==> src/rtl/multi_cycle_controller_pkg.sv <==
// Shared encodings for the multi-cycle accumulator CPU controller.
// Holds the ALU operation codes driven on ALU_opc, the instruction opcode
// values found in IR[15:12], and the controller state type.
// No ports; imported by the interface, the controller and its decoder.
package cpu_defs;

  // ALU operation encodings
  localparam logic [2:0] ALU_PASS_B = 3'b000;
  localparam logic [2:0] ALU_PASS_A = 3'b001;
  localparam logic [2:0] ALU_ADD    = 3'b010;
  localparam logic [2:0] ALU_SUB    = 3'b011; // B - A, i.e. MDR - ACC in EXEC
  localparam logic [2:0] ALU_AND    = 3'b100;
  localparam logic [2:0] ALU_OR     = 3'b101;
  localparam logic [2:0] ALU_NOT    = 3'b110;

  // Instruction opcodes; every value above OP_NOT is treated as a NOP
  localparam logic [3:0] OP_LOAD  = 4'b0000;
  localparam logic [3:0] OP_STORE = 4'b0001;
  localparam logic [3:0] OP_JMP   = 4'b0010;
  localparam logic [3:0] OP_BZ    = 4'b0011;
  localparam logic [3:0] OP_ADD   = 4'b0100;
  localparam logic [3:0] OP_SUB   = 4'b0101;
  localparam logic [3:0] OP_AND   = 4'b0110;
  localparam logic [3:0] OP_OR    = 4'b0111;
  localparam logic [3:0] OP_NOT   = 4'b1000;

  // Controller states
  typedef enum logic [2:0] {
    ST_FETCH  = 3'd0,
    ST_DECODE = 3'd1,
    ST_MEM_RD = 3'd2,
    ST_MEM_WR = 3'd3,
    ST_EXEC   = 3'd4
  } state_t;

  // True for instructions that fetch an operand from memory before EXEC
  function automatic logic needsMemRead(input logic [3:0] op);
    return (op == OP_LOAD) || (op == OP_ADD) || (op == OP_SUB) ||
           (op == OP_AND)  || (op == OP_OR);
  endfunction

endpackage

==> src/rtl/multi_cycle_controller_if.sv <==
// Control bus between the multi-cycle controller and its datapath.
// Datapath -> controller: opcode (IR[15:12]), Zero (ALU zero flag),
//   mem_ready (memory access completes this cycle).
// Controller -> datapath: ALU_opc, ALU_srcA, ALU_srcB, IorD, MemRead,
//   MemWrite, IR_write, PC_write, ACC_write, PC_src, instr_done.
// The controller uses the master modport, the datapath the slave modport.
interface multi_cycle_controller_if;
  import cpu_defs::*;

  logic [3:0] opcode;
  logic       Zero;
  logic       mem_ready;

  logic [2:0] ALU_opc;
  logic       ALU_srcA;
  logic       ALU_srcB;
  logic       IorD;
  logic       MemRead;
  logic       MemWrite;
  logic       IR_write;
  logic       PC_write;
  logic       ACC_write;
  logic       PC_src;
  logic       instr_done;

  modport master (
    input  opcode, Zero, mem_ready,
    output ALU_opc, ALU_srcA, ALU_srcB, IorD, MemRead, MemWrite,
           IR_write, PC_write, ACC_write, PC_src, instr_done
  );

  modport slave (
    output opcode, Zero, mem_ready,
    input  ALU_opc, ALU_srcA, ALU_srcB, IorD, MemRead, MemWrite,
           IR_write, PC_write, ACC_write, PC_src, instr_done
  );

endinterface

==> src/rtl/multi_cycle_controller_alu_op_decoder.sv <==
// Maps an instruction opcode to the ALU operation used in the EXEC state.
// Ports:
//   opcode_i  [3:0] instruction opcode (IR[15:12])
//   alu_opc_o [2:0] ALU operation for EXEC
// Opcodes that never reach EXEC return the idle pass-A encoding.
module alu_op_decoder
  import cpu_defs::*;
(
  input  logic [3:0] opcode_i,
  output logic [2:0] alu_opc_o
);

  always_comb begin
    alu_opc_o = ALU_PASS_A;
    case (opcode_i)
      OP_LOAD: alu_opc_o = ALU_PASS_B;
      OP_ADD:  alu_opc_o = ALU_ADD;
      OP_SUB:  alu_opc_o = ALU_SUB;
      OP_AND:  alu_opc_o = ALU_AND;
      OP_OR:   alu_opc_o = ALU_OR;
      OP_NOT:  alu_opc_o = ALU_NOT;
      default: alu_opc_o = ALU_PASS_A;
    endcase
  end

endmodule

==> src/rtl/multi_cycle_controller.sv <==
// Multi-cycle control unit for a 16-bit accumulator CPU.
// Sequences FETCH -> DECODE -> (MEM_RD -> EXEC | MEM_WR | EXEC) -> FETCH
// and drives all datapath control lines combinationally from the state,
// the opcode, Zero and mem_ready.
// Ports:
//   clk  single rising-edge clock
//   rst  synchronous active-high reset
//   bus  control bus (master side), see multi_cycle_controller_if
module multi_cycle_controller
  import cpu_defs::*;
(
  input  logic                     clk,
  input  logic                     rst,
  multi_cycle_controller_if.master bus
);

  state_t     state_q, state_d;
  logic [2:0] execOpc;

  logic [2:0] aluOpc;
  logic       srcA, srcB, iorD, memRead, memWrite;
  logic       irWrite, pcWrite, accWrite, pcSrc, instrDone;

  alu_op_decoder u_alu_op_decoder (
    .opcode_i  (bus.opcode),
    .alu_opc_o (execOpc)
  );

  always_ff @(posedge clk) begin
    if (rst) state_q <= ST_FETCH;
    else     state_q <= state_d;
  end

  always_comb begin
    state_d   = state_q;
    aluOpc    = ALU_PASS_A;
    srcA      = 1'b0;
    srcB      = 1'b0;
    iorD      = 1'b0;
    memRead   = 1'b0;
    memWrite  = 1'b0;
    irWrite   = 1'b0;
    pcWrite   = 1'b0;
    accWrite  = 1'b0;
    pcSrc     = 1'b0;
    instrDone = 1'b0;

    case (state_q)
      // Read the instruction at PC and compute PC+1 in the same cycle;
      // IR and PC update only on the cycle memory completes.
      ST_FETCH: begin
        memRead = 1'b1;
        srcB    = 1'b1;
        aluOpc  = ALU_ADD;
        irWrite = bus.mem_ready;
        pcWrite = bus.mem_ready;
        if (bus.mem_ready) state_d = ST_DECODE;
      end

      // ACC passes through the ALU so Zero reflects ACC==0 for BZ.
      ST_DECODE: begin
        srcA    = 1'b1;
        aluOpc  = ALU_PASS_A;
        pcSrc   = 1'b1;
        pcWrite = (bus.opcode == OP_JMP) || ((bus.opcode == OP_BZ) && bus.Zero);
        if (needsMemRead(bus.opcode)) begin
          state_d = ST_MEM_RD;
        end else if (bus.opcode == OP_STORE) begin
          state_d = ST_MEM_WR;
        end else if (bus.opcode == OP_NOT) begin
          state_d = ST_EXEC;
        end else begin
          state_d   = ST_FETCH;
          instrDone = 1'b1;
        end
      end

      ST_MEM_RD: begin
        iorD    = 1'b1;
        memRead = 1'b1;
        if (bus.mem_ready) state_d = ST_EXEC;
      end

      ST_MEM_WR: begin
        iorD     = 1'b1;
        memWrite = 1'b1;
        if (bus.mem_ready) begin
          state_d   = ST_FETCH;
          instrDone = 1'b1;
        end
      end

      ST_EXEC: begin
        srcA      = 1'b1;
        srcB      = 1'b0;
        accWrite  = 1'b1;
        aluOpc    = execOpc;
        state_d   = ST_FETCH;
        instrDone = 1'b1;
      end

      default: state_d = ST_FETCH;
    endcase

    // Reset abandons whatever is in flight: no strobes or writes, and the
    // mux selects settle to their FETCH values.
    if (rst) begin
      state_d   = ST_FETCH;
      aluOpc    = ALU_ADD;
      srcA      = 1'b0;
      srcB      = 1'b1;
      iorD      = 1'b0;
      pcSrc     = 1'b0;
      memRead   = 1'b0;
      memWrite  = 1'b0;
      irWrite   = 1'b0;
      pcWrite   = 1'b0;
      accWrite  = 1'b0;
      instrDone = 1'b0;
    end
  end

  assign bus.ALU_opc    = aluOpc;
  assign bus.ALU_srcA   = srcA;
  assign bus.ALU_srcB   = srcB;
  assign bus.IorD       = iorD;
  assign bus.MemRead    = memRead;
  assign bus.MemWrite   = memWrite;
  assign bus.IR_write   = irWrite;
  assign bus.PC_write   = pcWrite;
  assign bus.ACC_write  = accWrite;
  assign bus.PC_src     = pcSrc;
  assign bus.instr_done = instrDone;

endmodule

==> src/flat_wrapper.sv <==
// flat-port wrapper written by rule: the top's interface ports become plain ports
module multi_cycle_controller_flat import cpu_defs::*;
  (clk, rst, bus_opcode, bus_Zero, bus_mem_ready, bus_ALU_opc, bus_ALU_srcA, bus_ALU_srcB, bus_IorD, bus_MemRead, bus_MemWrite, bus_IR_write, bus_PC_write, bus_ACC_write, bus_PC_src, bus_instr_done);
  multi_cycle_controller_if bus_i ();
  input  logic clk;
  input  logic rst;
  input wire logic [$bits(bus_i.opcode)-1:0] bus_opcode;
  input wire logic [$bits(bus_i.Zero)-1:0] bus_Zero;
  input wire logic [$bits(bus_i.mem_ready)-1:0] bus_mem_ready;
  output wire logic [$bits(bus_i.ALU_opc)-1:0] bus_ALU_opc;
  output wire logic [$bits(bus_i.ALU_srcA)-1:0] bus_ALU_srcA;
  output wire logic [$bits(bus_i.ALU_srcB)-1:0] bus_ALU_srcB;
  output wire logic [$bits(bus_i.IorD)-1:0] bus_IorD;
  output wire logic [$bits(bus_i.MemRead)-1:0] bus_MemRead;
  output wire logic [$bits(bus_i.MemWrite)-1:0] bus_MemWrite;
  output wire logic [$bits(bus_i.IR_write)-1:0] bus_IR_write;
  output wire logic [$bits(bus_i.PC_write)-1:0] bus_PC_write;
  output wire logic [$bits(bus_i.ACC_write)-1:0] bus_ACC_write;
  output wire logic [$bits(bus_i.PC_src)-1:0] bus_PC_src;
  output wire logic [$bits(bus_i.instr_done)-1:0] bus_instr_done;
  assign bus_i.opcode = bus_opcode;
  assign bus_i.Zero = bus_Zero;
  assign bus_i.mem_ready = bus_mem_ready;
  assign bus_ALU_opc = bus_i.ALU_opc;
  assign bus_ALU_srcA = bus_i.ALU_srcA;
  assign bus_ALU_srcB = bus_i.ALU_srcB;
  assign bus_IorD = bus_i.IorD;
  assign bus_MemRead = bus_i.MemRead;
  assign bus_MemWrite = bus_i.MemWrite;
  assign bus_IR_write = bus_i.IR_write;
  assign bus_PC_write = bus_i.PC_write;
  assign bus_ACC_write = bus_i.ACC_write;
  assign bus_PC_src = bus_i.PC_src;
  assign bus_instr_done = bus_i.instr_done;
  multi_cycle_controller u_core (.clk(clk), .rst(rst), .bus(bus_i));
endmodule
==> config.mk <==
export PLATFORM = asap7
export DESIGN_NAME = multi_cycle_controller_flat
export DESIGN_NICKNAME = d
export VERILOG_FILES = /design/src/rtl/multi_cycle_controller_pkg.sv /design/src/rtl/multi_cycle_controller_if.sv /design/src/rtl/multi_cycle_controller_alu_op_decoder.sv /design/src/rtl/multi_cycle_controller.sv /design/src/flat_wrapper.sv
export SDC_FILE = /design/constraint.sdc
export NUM_CORES = 1
export LEC_CHECK = 0
export BUFFER_PORTS_ARGS = -buffer_cell BUFx4_ASAP7_75t_R
export CELL_PAD_IN_SITES_DETAIL_PLACEMENT = 0
export CELL_PAD_IN_SITES_GLOBAL_PLACEMENT = 2
export CORE_MARGIN = 1
export CORE_UTILIZATION = 27
export CORNER = WC
export CTS_BUF_LIST = BUFx8_ASAP7_75t_R BUFx16f_ASAP7_75t_R
export DETAILED_ROUTE_END_ITERATION = 8
export PLACE_DENSITY_LB_ADDON = 0.1
export SLEW_MARGIN = 5
export SYNTH_ARGS = -nofsm -noshare
export SYNTH_HDL_FRONTEND = slang
export SYNTH_SLANG_ARGS = --single-unit
==> constraint.sdc <==
# times in ps, capacitances in fF
create_clock -name clk -period 546 [get_ports clk]
set_input_delay 109.2 -clock clk [delete_from_list [all_inputs] [get_ports clk]]
set_output_delay 109.2 -clock clk [all_outputs]
set_load 5 [all_outputs]
* Yosys cells after proc, flatten, opt, wreduce, memory -nomap -nowiden
Cells that the tools add are included.
** Operators by class
- Reduce and logical (&&, ||, !) cells :: 12
- Mux-type cells :: 34
- Equal/unequal tests :: 15
** Operators with widths (count)
- $mux W1 :: 22
- $mux W3 :: 7
- $pmux W3 S6 :: 1
- $eq A4 B3 Y1 const B :: 4
- $pmux W3 S4 :: 1
- $eq A4 B2 Y1 const B :: 2
- $eq A3 B2 Y1 const B :: 2
- $ne A2 B2 Y1 const B :: 3
- $pmux W3 S2 :: 1
- $reduce_or A2 Y1 :: 3
- $logic_or A1 B1 Y1 :: 5
- $eq A4 B1 Y1 const B :: 1
- $eq A4 B4 Y1 const B :: 1
- $logic_not A4 Y1 :: 1
- $eq A3 B1 Y1 const B :: 1
- $eq A3 B3 Y1 const B :: 1
- $logic_not A3 Y1 :: 1
- $pmux W1 S3 :: 1
- $reduce_and A3 Y1 :: 1
- $pmux W1 S2 :: 1
- $logic_and A1 B1 Y1 :: 1
** Storage, ports and cells
- Output and inout port bits :: 13
- Bits in registers :: 3
- Logic and storage cells :: 62

* Depth between registers and ports, before layout
Gate-level depths: netlist of the first run.
- Word-level depth :: 8
- Mapped depth :: 5

* By module
From an unflattened synthesis of the first run, not the netlist that was laid out.
** Second synthesis, totals
- Cells, all modules :: 64
- Area, all modules :: 6.692 sq um
** By module, submodules not included
- multi_cycle_controller :: area each 5.978 sq um, sequential area each 0.875 sq um, times used 1, cells each 56
- alu_op_decoder :: area each 0.714 sq um, sequential area each 0.000 sq um, times used 1, cells each 8

* Least setup slack after synthesis of the first run
No wires, ideal clock.
- Path kind :: input port to output port
- Start point :: input port rst
- End point :: output port bus_PC_write
- Arrival time :: 301.7 ps
- Cell stages on the path :: 4
- Path slack :: 135.1 ps
- Buffers on the path :: 0
- Path through :: INVx1 > AND2x2 > AND3x2 > AO21x1
** On the way
- Longest elaborated chain between the ends :: 1
** Ends and longest elaborated chain
- start: declaration :: RTL line flat_wrapper.sv:6 : input logic rst;
- $mux W1 :: RTL line multi_cycle_controller.sv:107 : if (rst) begin
- end: declaration :: RTL line flat_wrapper.sv:17 : output wire logic [$bits(bus_i.PC_write)-1:0] bus_PC_write;
Every way passes these cells.

* Final worst setup path of the first run
- Start point :: register u_core.state_q[0]
- End point :: output port bus_instr_done
** On the way
- Longest elaborated chain between the ends :: 3
- Elaborated cells between the ends (all ways) :: 5
- Classes of those cells :: eq/ne: 3; mux: 2
** Ends and longest elaborated chain
- start: declaration :: RTL line multi_cycle_controller.sv:17 : state_t state_q, state_d;
- start signal: assignment :: RTL line multi_cycle_controller.sv:31 : else state_q <= state_d;
- $eq A3 B3 Y1, or another cell as far along :: RTL line multi_cycle_controller.sv:48 : case (state_q)
- $pmux W1 S3 (*) :: RTL line multi_cycle_controller.sv:48
- $mux W1 (*) :: RTL line multi_cycle_controller.sv:107
- end: declaration :: RTL line flat_wrapper.sv:20 : output wire logic [$bits(bus_i.instr_done)-1:0] bus_instr_done;
Every way passes the cells marked *; elsewhere a longest branch is shown, timed or not.

==> results of run 1 <==
[worst paths after layout]
path / start / to / slack (ps) / cells after the start
setup / recovery: u_core.state_q[0]$_SDFFE_PP0P_ / bus_instr_done / 52 / 5
setup reg to reg: u_core.state_q[0]$_SDFFE_PP0P_ / u_core.state_q[2]$_SDFFE_PP0P_ / 235 / 4
hold / removal: bus_opcode[1] / u_core.state_q[1]$_SDFFE_PP0P_ / 111 / 3
hold reg to reg: u_core.state_q[1]$_SDFFE_PP0P_ / u_core.state_q[1]$_SDFFE_PP0P_ / 141 / 2
[layout make-up]
type | instances | area (um^2) | area share (%)
multi-input cells | 40 | 3.864 | 44.17
repair buffers | 20 | 2.041 | 23.33
well taps | 32 | 0.9331 | 10.67
flip-flops and latches | 3 | 0.8748 | 10.00
clock buffers | 3 | 0.5249 | 6.000
inverters | 10 | 0.4666 | 5.333
clock inverters | 1 | 0.04374 | 0.5000
[synthesized netlist by cell type]
master | number | area share, %
OR3x1 | 4 | 6.1
BUFx6f | 3 | 7.6
AND3x1 | 5 | 7.6
BUFx3 | 1 | 1.5
OR2x2 | 1 | 1.5
AND2x4 | 1 | 2.5
AOI211x1 | 1 | 3.1
INVx1 | 9 | 6.9
DFFHQNx1 | 3 | 15
AND3x2 | 1 | 1.8
AND4x1 | 1 | 1.8
AND2x2 | 5 | 7.6
AO21x1 | 7 | 11
NAND2x1 | 5 | 7.6
OA211x2 | 2 | 4.1
AND5x1 | 2 | 4.1
INVx3 | 1 | 1.3
OR4x1 | 1 | 1.8
AO32x1 | 1 | 2.0
NOR2x1 | 1 | 1.5
OA21x2 | 2 | 3.6
[cell families after synthesis]
group / Yosys count
AOI/OAI and AO/OA: 13
and+or+nand+nor: 27
DFF: 3
buffers and inverters: 14
[layout by cell type, fill, tap and decap left out, types with 2 or more instances in the layout]
cell / n
AO21x1: 7
DFFHQNx1: 3
AND2x2: 5
BUFx8: 3
NAND2x1: 5
OA211x2: 2
INVx1: 10
AND5x1: 2
AND3x1: 5
OA21x2: 2
OR3x1: 4
BUFx4: 20
[through the flow]
step / cells / worst slack, ps
final: 109 / 52.29
after global routing: 109 / 40.53
after CTS: 109 / 50.92
after detailed placement: 105 / 79.38
after global placement: 105 / 82.59
after floorplan: 57 / 135.1
[routing by layer]
metal,up-vias,track usage [%],wire length [um]
M7,-,0,0
M6,0,0,0
M5,0,2.209,10
M4,12,1.863,12
M3,29,6.886,58
M2,268,7.913,48
M1,234,-,-
[where the power goes]
| group | total [uW] | leakage (uW) | switching [uW] | internal, uW |
|---|---|---|---|---|
| Sequential | 5.96 | 0.00794 | 0.438 | 5.51 |
| Clock | 17.7 | 0.0103 | 2.92 | 14.7 |
| Combinational | 10.8 | 0.110 | 5.44 | 5.23 |
| Total | 34.4 | 0.128 | 8.80 | 25.5 |
[worst min-delay path, stage by stage]
cell and delay, ps:
BUFx4 34, NAND2x1 13, AO32x1 29
==> flow_metrics.tcl, run 1 <==
set metrics [dict create \
    ys_seq_area_share_pct 15.27 \
    ys_ff_latch 3 \
    grt_first_pass_wirelength_um 214 \
    first_global_vias 525 \
    fin_nets 86 \
    cts.clk_slew.worst_paths_ps 13 \
    htreeDepth 1 \
    grt_remaining_overflow 0 \
    status "finished clean" \
    remaining_drc_errors 0 \
    wl_per_cell_um 1.193 \
    cts_hold_buffers 0 \
    final_area_um2 8.748 \
    rows 16 \
    drt_wl_total_um 130 \
    peakVddDrop_v 0.001929 \
    cts-resized-gates 0 \
    maxCapViolCount 0 \
    fillCellCount 122 \
    finalHoldViolCount 0 \
    grt_setup_unrepaired "false" \
    cts_root_buf "BUFx8" \
    largest_reg_flops 3 \
    path_cells "INVx1, AND2x2, AND5x1, AO21x1, BUFx4" \
    crit_buf_inv 2 \
    min_path_type "in2reg" \
    syn_inst 57 \
    grt_max_degree 9 \
    finalWeightedCongestion 0.4633 \
    initial_core_util_pct 29.24 \
    worst_slew_pin_slew_ps 90.43 \
    routed_via_density 4.982 \
    hold_ws_ps 110.8 \
    reg_top3 "u_core.state_q (3)" \
    cts_buffers 3 \
    drv_slew 0 \
    cp_max_fo 6 \
    synthSimpleGateAreaFrac_pct 44.02 \
    insertedDiodeCount 0 \
    via_count 543 \
    crit_path_top_delay_cell "DFFHQNx1" \
    ant_nets 0 \
    cts_tree "done" \
    first_iter_violations 8 \
    power_density_nw_per_um2 3933 \
    setup_viol 0 \
    slew_headroom_pct 71.74 \
    synth.net_count 65 \
    die_y_um 6.606 \
    clock.fmax_mhz 2025 \
    drive_above_1_share_pct 46.75 \
    skew_ps 0.7885 \
    syn_to_final_growth_pct 52.67 \
    worstPathRequired_ps 437 \
    synth_comb_area_leader "simple AND/OR/NAND/NOR gates" \
    die_area_um2 43.64 \
    cts_max_path_buffers 2 \
    tns_ps 0 \
    period_share_pct 90.42 \
    fin_crit_ps 493.7 \
    yosys.cell_types.count 21 \
    crit_type "reg2out" \
    synthAdderAreaFrac_pct 0 \
    firstDrtPassIters 2 \
    synth-xor-area-share_pct 0 \
    cp_top_family "simple AND/OR/NAND/NOR gates" \
    largest_register "u_core.state_q" \
    die_x_um 6.606 \
    dp_hpwl_um 113.1 \
    synth-compound-area-share_pct 23.41 \
    grt_use_total_pct 3.826 \
    utilization_pct 44.64 \
    critPathArrivalTime_ps 385 \
    clock_latency_ps 57 \
    slowest_delay_ps 107 \
    syn_area_per_cell_um2 0.1005 \
    syn_area_um2 5.730 \
    yosys_warnings 1 \
    postCtsSetupBuffers 0 \
    io_buffer_count 20 \
    cts.sinks 3 \
    cp-end-kind "primary output" \
    pin_count 21 \
    core_area_um2 19.60 \
    placed_cell_area_um2 8.179 \
    p_leak_uw 0.1278 \
    power_uw 34.40 \
    startpoint_type "flop" \
]
No activity file was read; power rests on OpenSTA's default activity.
==> run 2, diff against run 1 <==
--- a/config.mk
+++ b/config.mk
@@ -8,6 +8,7 @@
 export BUFFER_PORTS_ARGS = -buffer_cell BUFx4_ASAP7_75t_R
 export CELL_PAD_IN_SITES_DETAIL_PLACEMENT = 0
 export CELL_PAD_IN_SITES_GLOBAL_PLACEMENT = 2
+export CORE_ASPECT_RATIO = 1.2
 export CORE_MARGIN = 1
 export CORE_UTILIZATION = 27
 export CORNER = WC
==> flow_metrics.tcl, run 2 (synthesized netlist as in run 1, its figures left out) <==
set metrics [dict create \
    largest_register "u_core.state_q" \
    postCtsSetupBuffers 0 \
    cp-end-kind "primary output" \
    cp_max_fo 6 \
    worst_slew_pin_slew_ps 89.22 \
    r2r_end "u_core.state_q[2]$_SDFFE_PP0P_" \
    p_leak_uw 0.1278 \
    cts-resized-gates 0 \
    reg2reg_setup_slack_ps 234 \
    grt_use_total_pct 4.081 \
    slowest_delay_ps 106 \
    whs_path_depth 3 \
    drt_wl_total_um 132 \
    rr_worst_depth 4 \
    cts_buffers 3 \
    dpl_worst_slack_ps 80.51 \
    syn_to_final_growth_pct 54.71 \
    cts_tree "done" \
    status "finished clean" \
    instances_no_fill 113 \
    ant_nets 0 \
    worstPathRequired_ps 437 \
    crit_type "reg2out" \
    period_share_pct 90.27 \
    most-common-layout-cells "20 x BUFx4, 10 x INVx1, 7 x AO21x1" \
    finalHoldViolCount 0 \
    grt_setup_unrepaired "false" \
    via_count 533 \
    cts_hold_buffers 0 \
    dp_hpwl_um 115.1 \
    crit_path_top_delay_cell "DFFHQNx1" \
    largest_reg_flops 3 \
    setup_ws_ps 53.10 \
    path_cells "INVx1, AND2x2, AND5x1, AO21x1, BUFx4" \
    cts.sinks 3 \
    utilization_pct 43.87 \
    clock.fmax_mhz 2029 \
    io_buffer_count 20 \
    peakVddDrop_v 0.001640 \
    first_global_vias 582 \
    first_iter_violations 8 \
    dp_cells 109 \
    firstDrtPassIters 2 \
    maxCapViolCount 0 \
    hold_path.startpoint "bus_opcode[1]" \
    setup_viol 0 \
    tns_ps 0 \
    grt_remaining_overflow 0 \
    wl_per_cell_um 1.168 \
    grt_max_degree 9 \
    placed_cell_area_um2 8.296 \
    drive_above_1_share_pct 46.75 \
    initial_core_util_pct 28.36 \
    cts.clk_slew.worst_paths_ps 13 \
    insertedDiodeCount 0 \
    reg_top3 "u_core.state_q (3)" \
    core_area_um2 20.21 \
    final_area_um2 8.865 \
    startpoint_type "flop" \
    slew_headroom_pct 72.12 \
    clock_latency_ps 57 \
    die_y_um 7.046 \
    skew_ps 0.6633 \
    die_x_um 6.205 \
    critPathArrivalTime_ps 384 \
    rows 18 \
    cts_max_path_buffers 2 \
    fin_nets 86 \
    layout_commonest_cell "BUFx4" \
    routed_via_density 4.717 \
    min_path_type "in2reg" \
    hold-path-endpoint "u_core.state_q[1]$_SDFFE_PP0P_" \
    htreeDepth 1 \
    finalWeightedCongestion 0.4786 \
    cts_root_buf "BUFx8" \
    die_area_um2 43.72 \
    power_density_nw_per_um2 3892 \
    grt_first_pass_wirelength_um 224 \
    pin_count 21 \
    reg2reg_from "u_core.state_q[0]$_SDFFE_PP0P_" \
    drv_slew 0 \
    remaining_drc_errors 0 \
    fin_crit_ps 492.9 \
]
## run 2: routing by layer
layer / global-route usage [%] / wire length [um]
M7: 0 / 0
M3: 7.810 / 61
M2: 8.264 / 51
M5: 2.358 / 10
M6: 0 / 0
M4: 1.636 / 10
## run 2: through the flow
| step | hold WS (ps) | total power, uW |
|---|---|---|
| global route | 115.8 | 35.64 |
| global placement | 144.7 | 17.03 |
| CTS | 111.5 | 34.77 |
| detailed placement | 143.6 | 16.98 |
| finish | 111.5 | 34.50 |
| floorplan | 138.4 | 13.30 |
## run 2: worst max-delay path by stage
stage | from | slack, ps | to | cells after the start
floorplan | rst | 135 | bus_PC_write | 4
global placement | rst | 83 | bus_instr_done | 6
detailed placement | rst | 81 | bus_instr_done | 6
CTS | u_core.state_q[0]$_SDFFE_PP0P_ | 51 | bus_instr_done | 5
global route | u_core.state_q[0]$_SDFFE_PP0P_ | 42 | bus_instr_done | 5
finish | u_core.state_q[0]$_SDFFE_PP0P_ | 53 | bus_instr_done | 5
## run 2: critical path: cells and delay by family (launching register included)
family          cells  cell delay [ps]
simple gates        2              112
flops               1              106
buf+inv             2               81
compound gates      1               25
## run 2: area by class of cell
cell class	instances	area, um^2
inverters	10	0.4666
clock inverters	1	0.04374
multi-input cells	40	3.864
well taps	36	1.050
fillers	127	11.34
flip-flops and latches	3	0.8748
repair buffers	20	2.041
clock buffers	3	0.5249
## run 2: where the power goes
part / switching [uW] / internal, uW
clock network: 2.99 / 14.7
registers: 0.432 / 5.51
logic: 5.47 / 5.23
==> run 3, diff against run 2 <==
--- a/config.mk
+++ b/config.mk
@@ -12,7 +12,6 @@
 export CORE_MARGIN = 1
 export CORE_UTILIZATION = 27
 export CORNER = WC
-export CTS_BUF_LIST = BUFx8_ASAP7_75t_R BUFx16f_ASAP7_75t_R
 export DETAILED_ROUTE_END_ITERATION = 8
 export PLACE_DENSITY_LB_ADDON = 0.1
 export SLEW_MARGIN = 5
==> flow_metrics.tcl, run 3 (synthesized netlist as in run 1, its figures left out) <==
set metrics [dict create \
    crit_path_top_delay_cell "DFFHQNx1" \
    power_density_nw_per_um2 2907 \
    min_path_type "in2reg" \
    drive_above_1_share_pct 48.05 \
    p_leak_uw 0.1213 \
    die_area_um2 43.72 \
    rows 18 \
    peakVddDrop_v 0.001106 \
    cp_max_fo 6 \
    core_area_um2 20.21 \
    wl_per_cell_um 1.150 \
    via_count 543 \
    multi_input_area_um2 3.864 \
    cts_tree "done" \
    cts.clk_slew.worst_paths_ps 14 \
    cp-end-kind "primary output" \
    ant_nets 0 \
    htreeDepth 1 \
    cts-resized-gates 0 \
    clock.fmax_mhz 2071 \
    grt_max_degree 9 \
    slowest_delay_ps 107 \
    cts_max_path_buffers 2 \
    skew_ps 1.869 \
    die_x_um 6.205 \
    grt_remaining_overflow 0 \
    postCtsSetupBuffers 0 \
    path_cells "INVx1, AND2x2, AND5x1, AO21x1, BUFx4" \
    first_global_vias 585 \
    clkPwrFrac_pct 32.9 \
    maxCapViolCount 0 \
    fin_crit_ps 482.9 \
    largest_register "u_core.state_q" \
    tns_ps 0 \
    routed_via_density 4.805 \
    power_uw 24.96 \
    clock_latency_ps 49 \
    power.share.switching_pct 33.71 \
    seq_area_um2 0.8748 \
    startpoint_type "flop" \
    dp_hpwl_um 115.1 \
    initial_core_util_pct 28.36 \
    crit_buf_inv 2 \
    reg_top3 "u_core.state_q (3)" \
    pwr-share-comb_pct 43.2 \
    seq_power_share_pct 23.8 \
    period_share_pct 88.45 \
    cts_root_buf "BUFx2" \
    insertedDiodeCount 0 \
    die_y_um 7.046 \
    crit_type "reg2out" \
    fin_nets 86 \
    remaining_drc_errors 0 \
    grt_use_total_pct 4.012 \
    pin_count 21 \
    grt_setup_unrepaired "false" \
    cts_hold_buffers 0 \
    worstPathRequired_ps 437 \
    power.internal_uw 16.42 \
    fillCellCount 131 \
    cts_buffers 3 \
    syn_to_final_growth_pct 49.87 \
    cp_top_family "simple AND/OR/NAND/NOR gates" \
    first_iter_violations 5 \
    drv_slew 0 \
    cts.sinks 3 \
    layout_commonest_cell "BUFx4" \
    status "finished clean" \
    worst_slew_pin_slew_ps 89.24 \
    drt_wl_total_um 130 \
    io_buffer_count 20 \
    critPathArrivalTime_ps 374 \
    firstDrtPassIters 2 \
    slew_headroom_pct 72.11 \
    setup_viol 0 \
    switching_power_uw 8.415 \
    finalHoldViolCount 0 \
    finalWeightedCongestion 0.4786 \
    most-common-layout-cells "20 x BUFx4, 9 x INVx1, 7 x AO21x1" \
    largest_reg_flops 3 \
    grt_first_pass_wirelength_um 222 \
]
==> run 3: per-layer routing <==
layer	vias to the layer above	routed length, um	track usage [%]
M7	-	0	0
M1	234	-	-
M2	269	50	8.173
M3	27	59	7.591
M6	0	0	0
M5	0	9	2.358
M4	13	10	1.636
==> run 3: per-stage QoR <==
step	instances	hold WS (ps)	setup WS, ps	utilization, %	instance area [um^2]
floorplan	57	138.4	135.1	-	5.730
global placement	109	144.7	82.86	41.05	8.296
detailed placement	109	143.6	80.51	41.05	8.296
CTS	113	118.1	60.00	42.50	8.588
global route	113	120.5	48.80	42.50	8.588
finish	113	118.3	63.08	42.50	8.588
==> run 3: area by class of cell <==
type                       instances  area share [%]
clock buffer                       4           3.396
inverter                          10           5.433
multi-input combinational         40           44.99
sequential                         3           10.19
tap                               36           12.22
timing repair buffer              20           23.77
==> run 3: path summary, 6_finish.rpt <==
check	endpoint	from	depth (start not counted)	slack, ps
setup / recovery	bus_instr_done	u_core.state_q[0]$_SDFFE_PP0P_	5	63
hold / removal	u_core.state_q[1]$_SDFFE_PP0P_	bus_opcode[1]	3	118
setup reg to reg	u_core.state_q[2]$_SDFFE_PP0P_	u_core.state_q[0]$_SDFFE_PP0P_	4	236
hold reg to reg	u_core.state_q[1]$_SDFFE_PP0P_	u_core.state_q[1]$_SDFFE_PP0P_	2	143
==> run 3: worst register-to-register path: stages, from the launching register on <==
cell	delay (ps)
DFFHQNx1	107
INVx1	38
AND2x2	48
AND5x1	65
OA21x2	33
==> run 3: power groups by stage <==
stage / sequential [uW] / clock [uW] / combinational (uW)
after floorplan: 6.02 / 0 / 7.28
after global placement: 6.08 / 0 / 10.9
after detailed placement: 6.08 / 0 / 10.9
after CTS: 5.96 / 8.31 / 10.9
after global routing: 5.99 / 8.72 / 11.3
final: 5.95 / 8.22 / 10.8
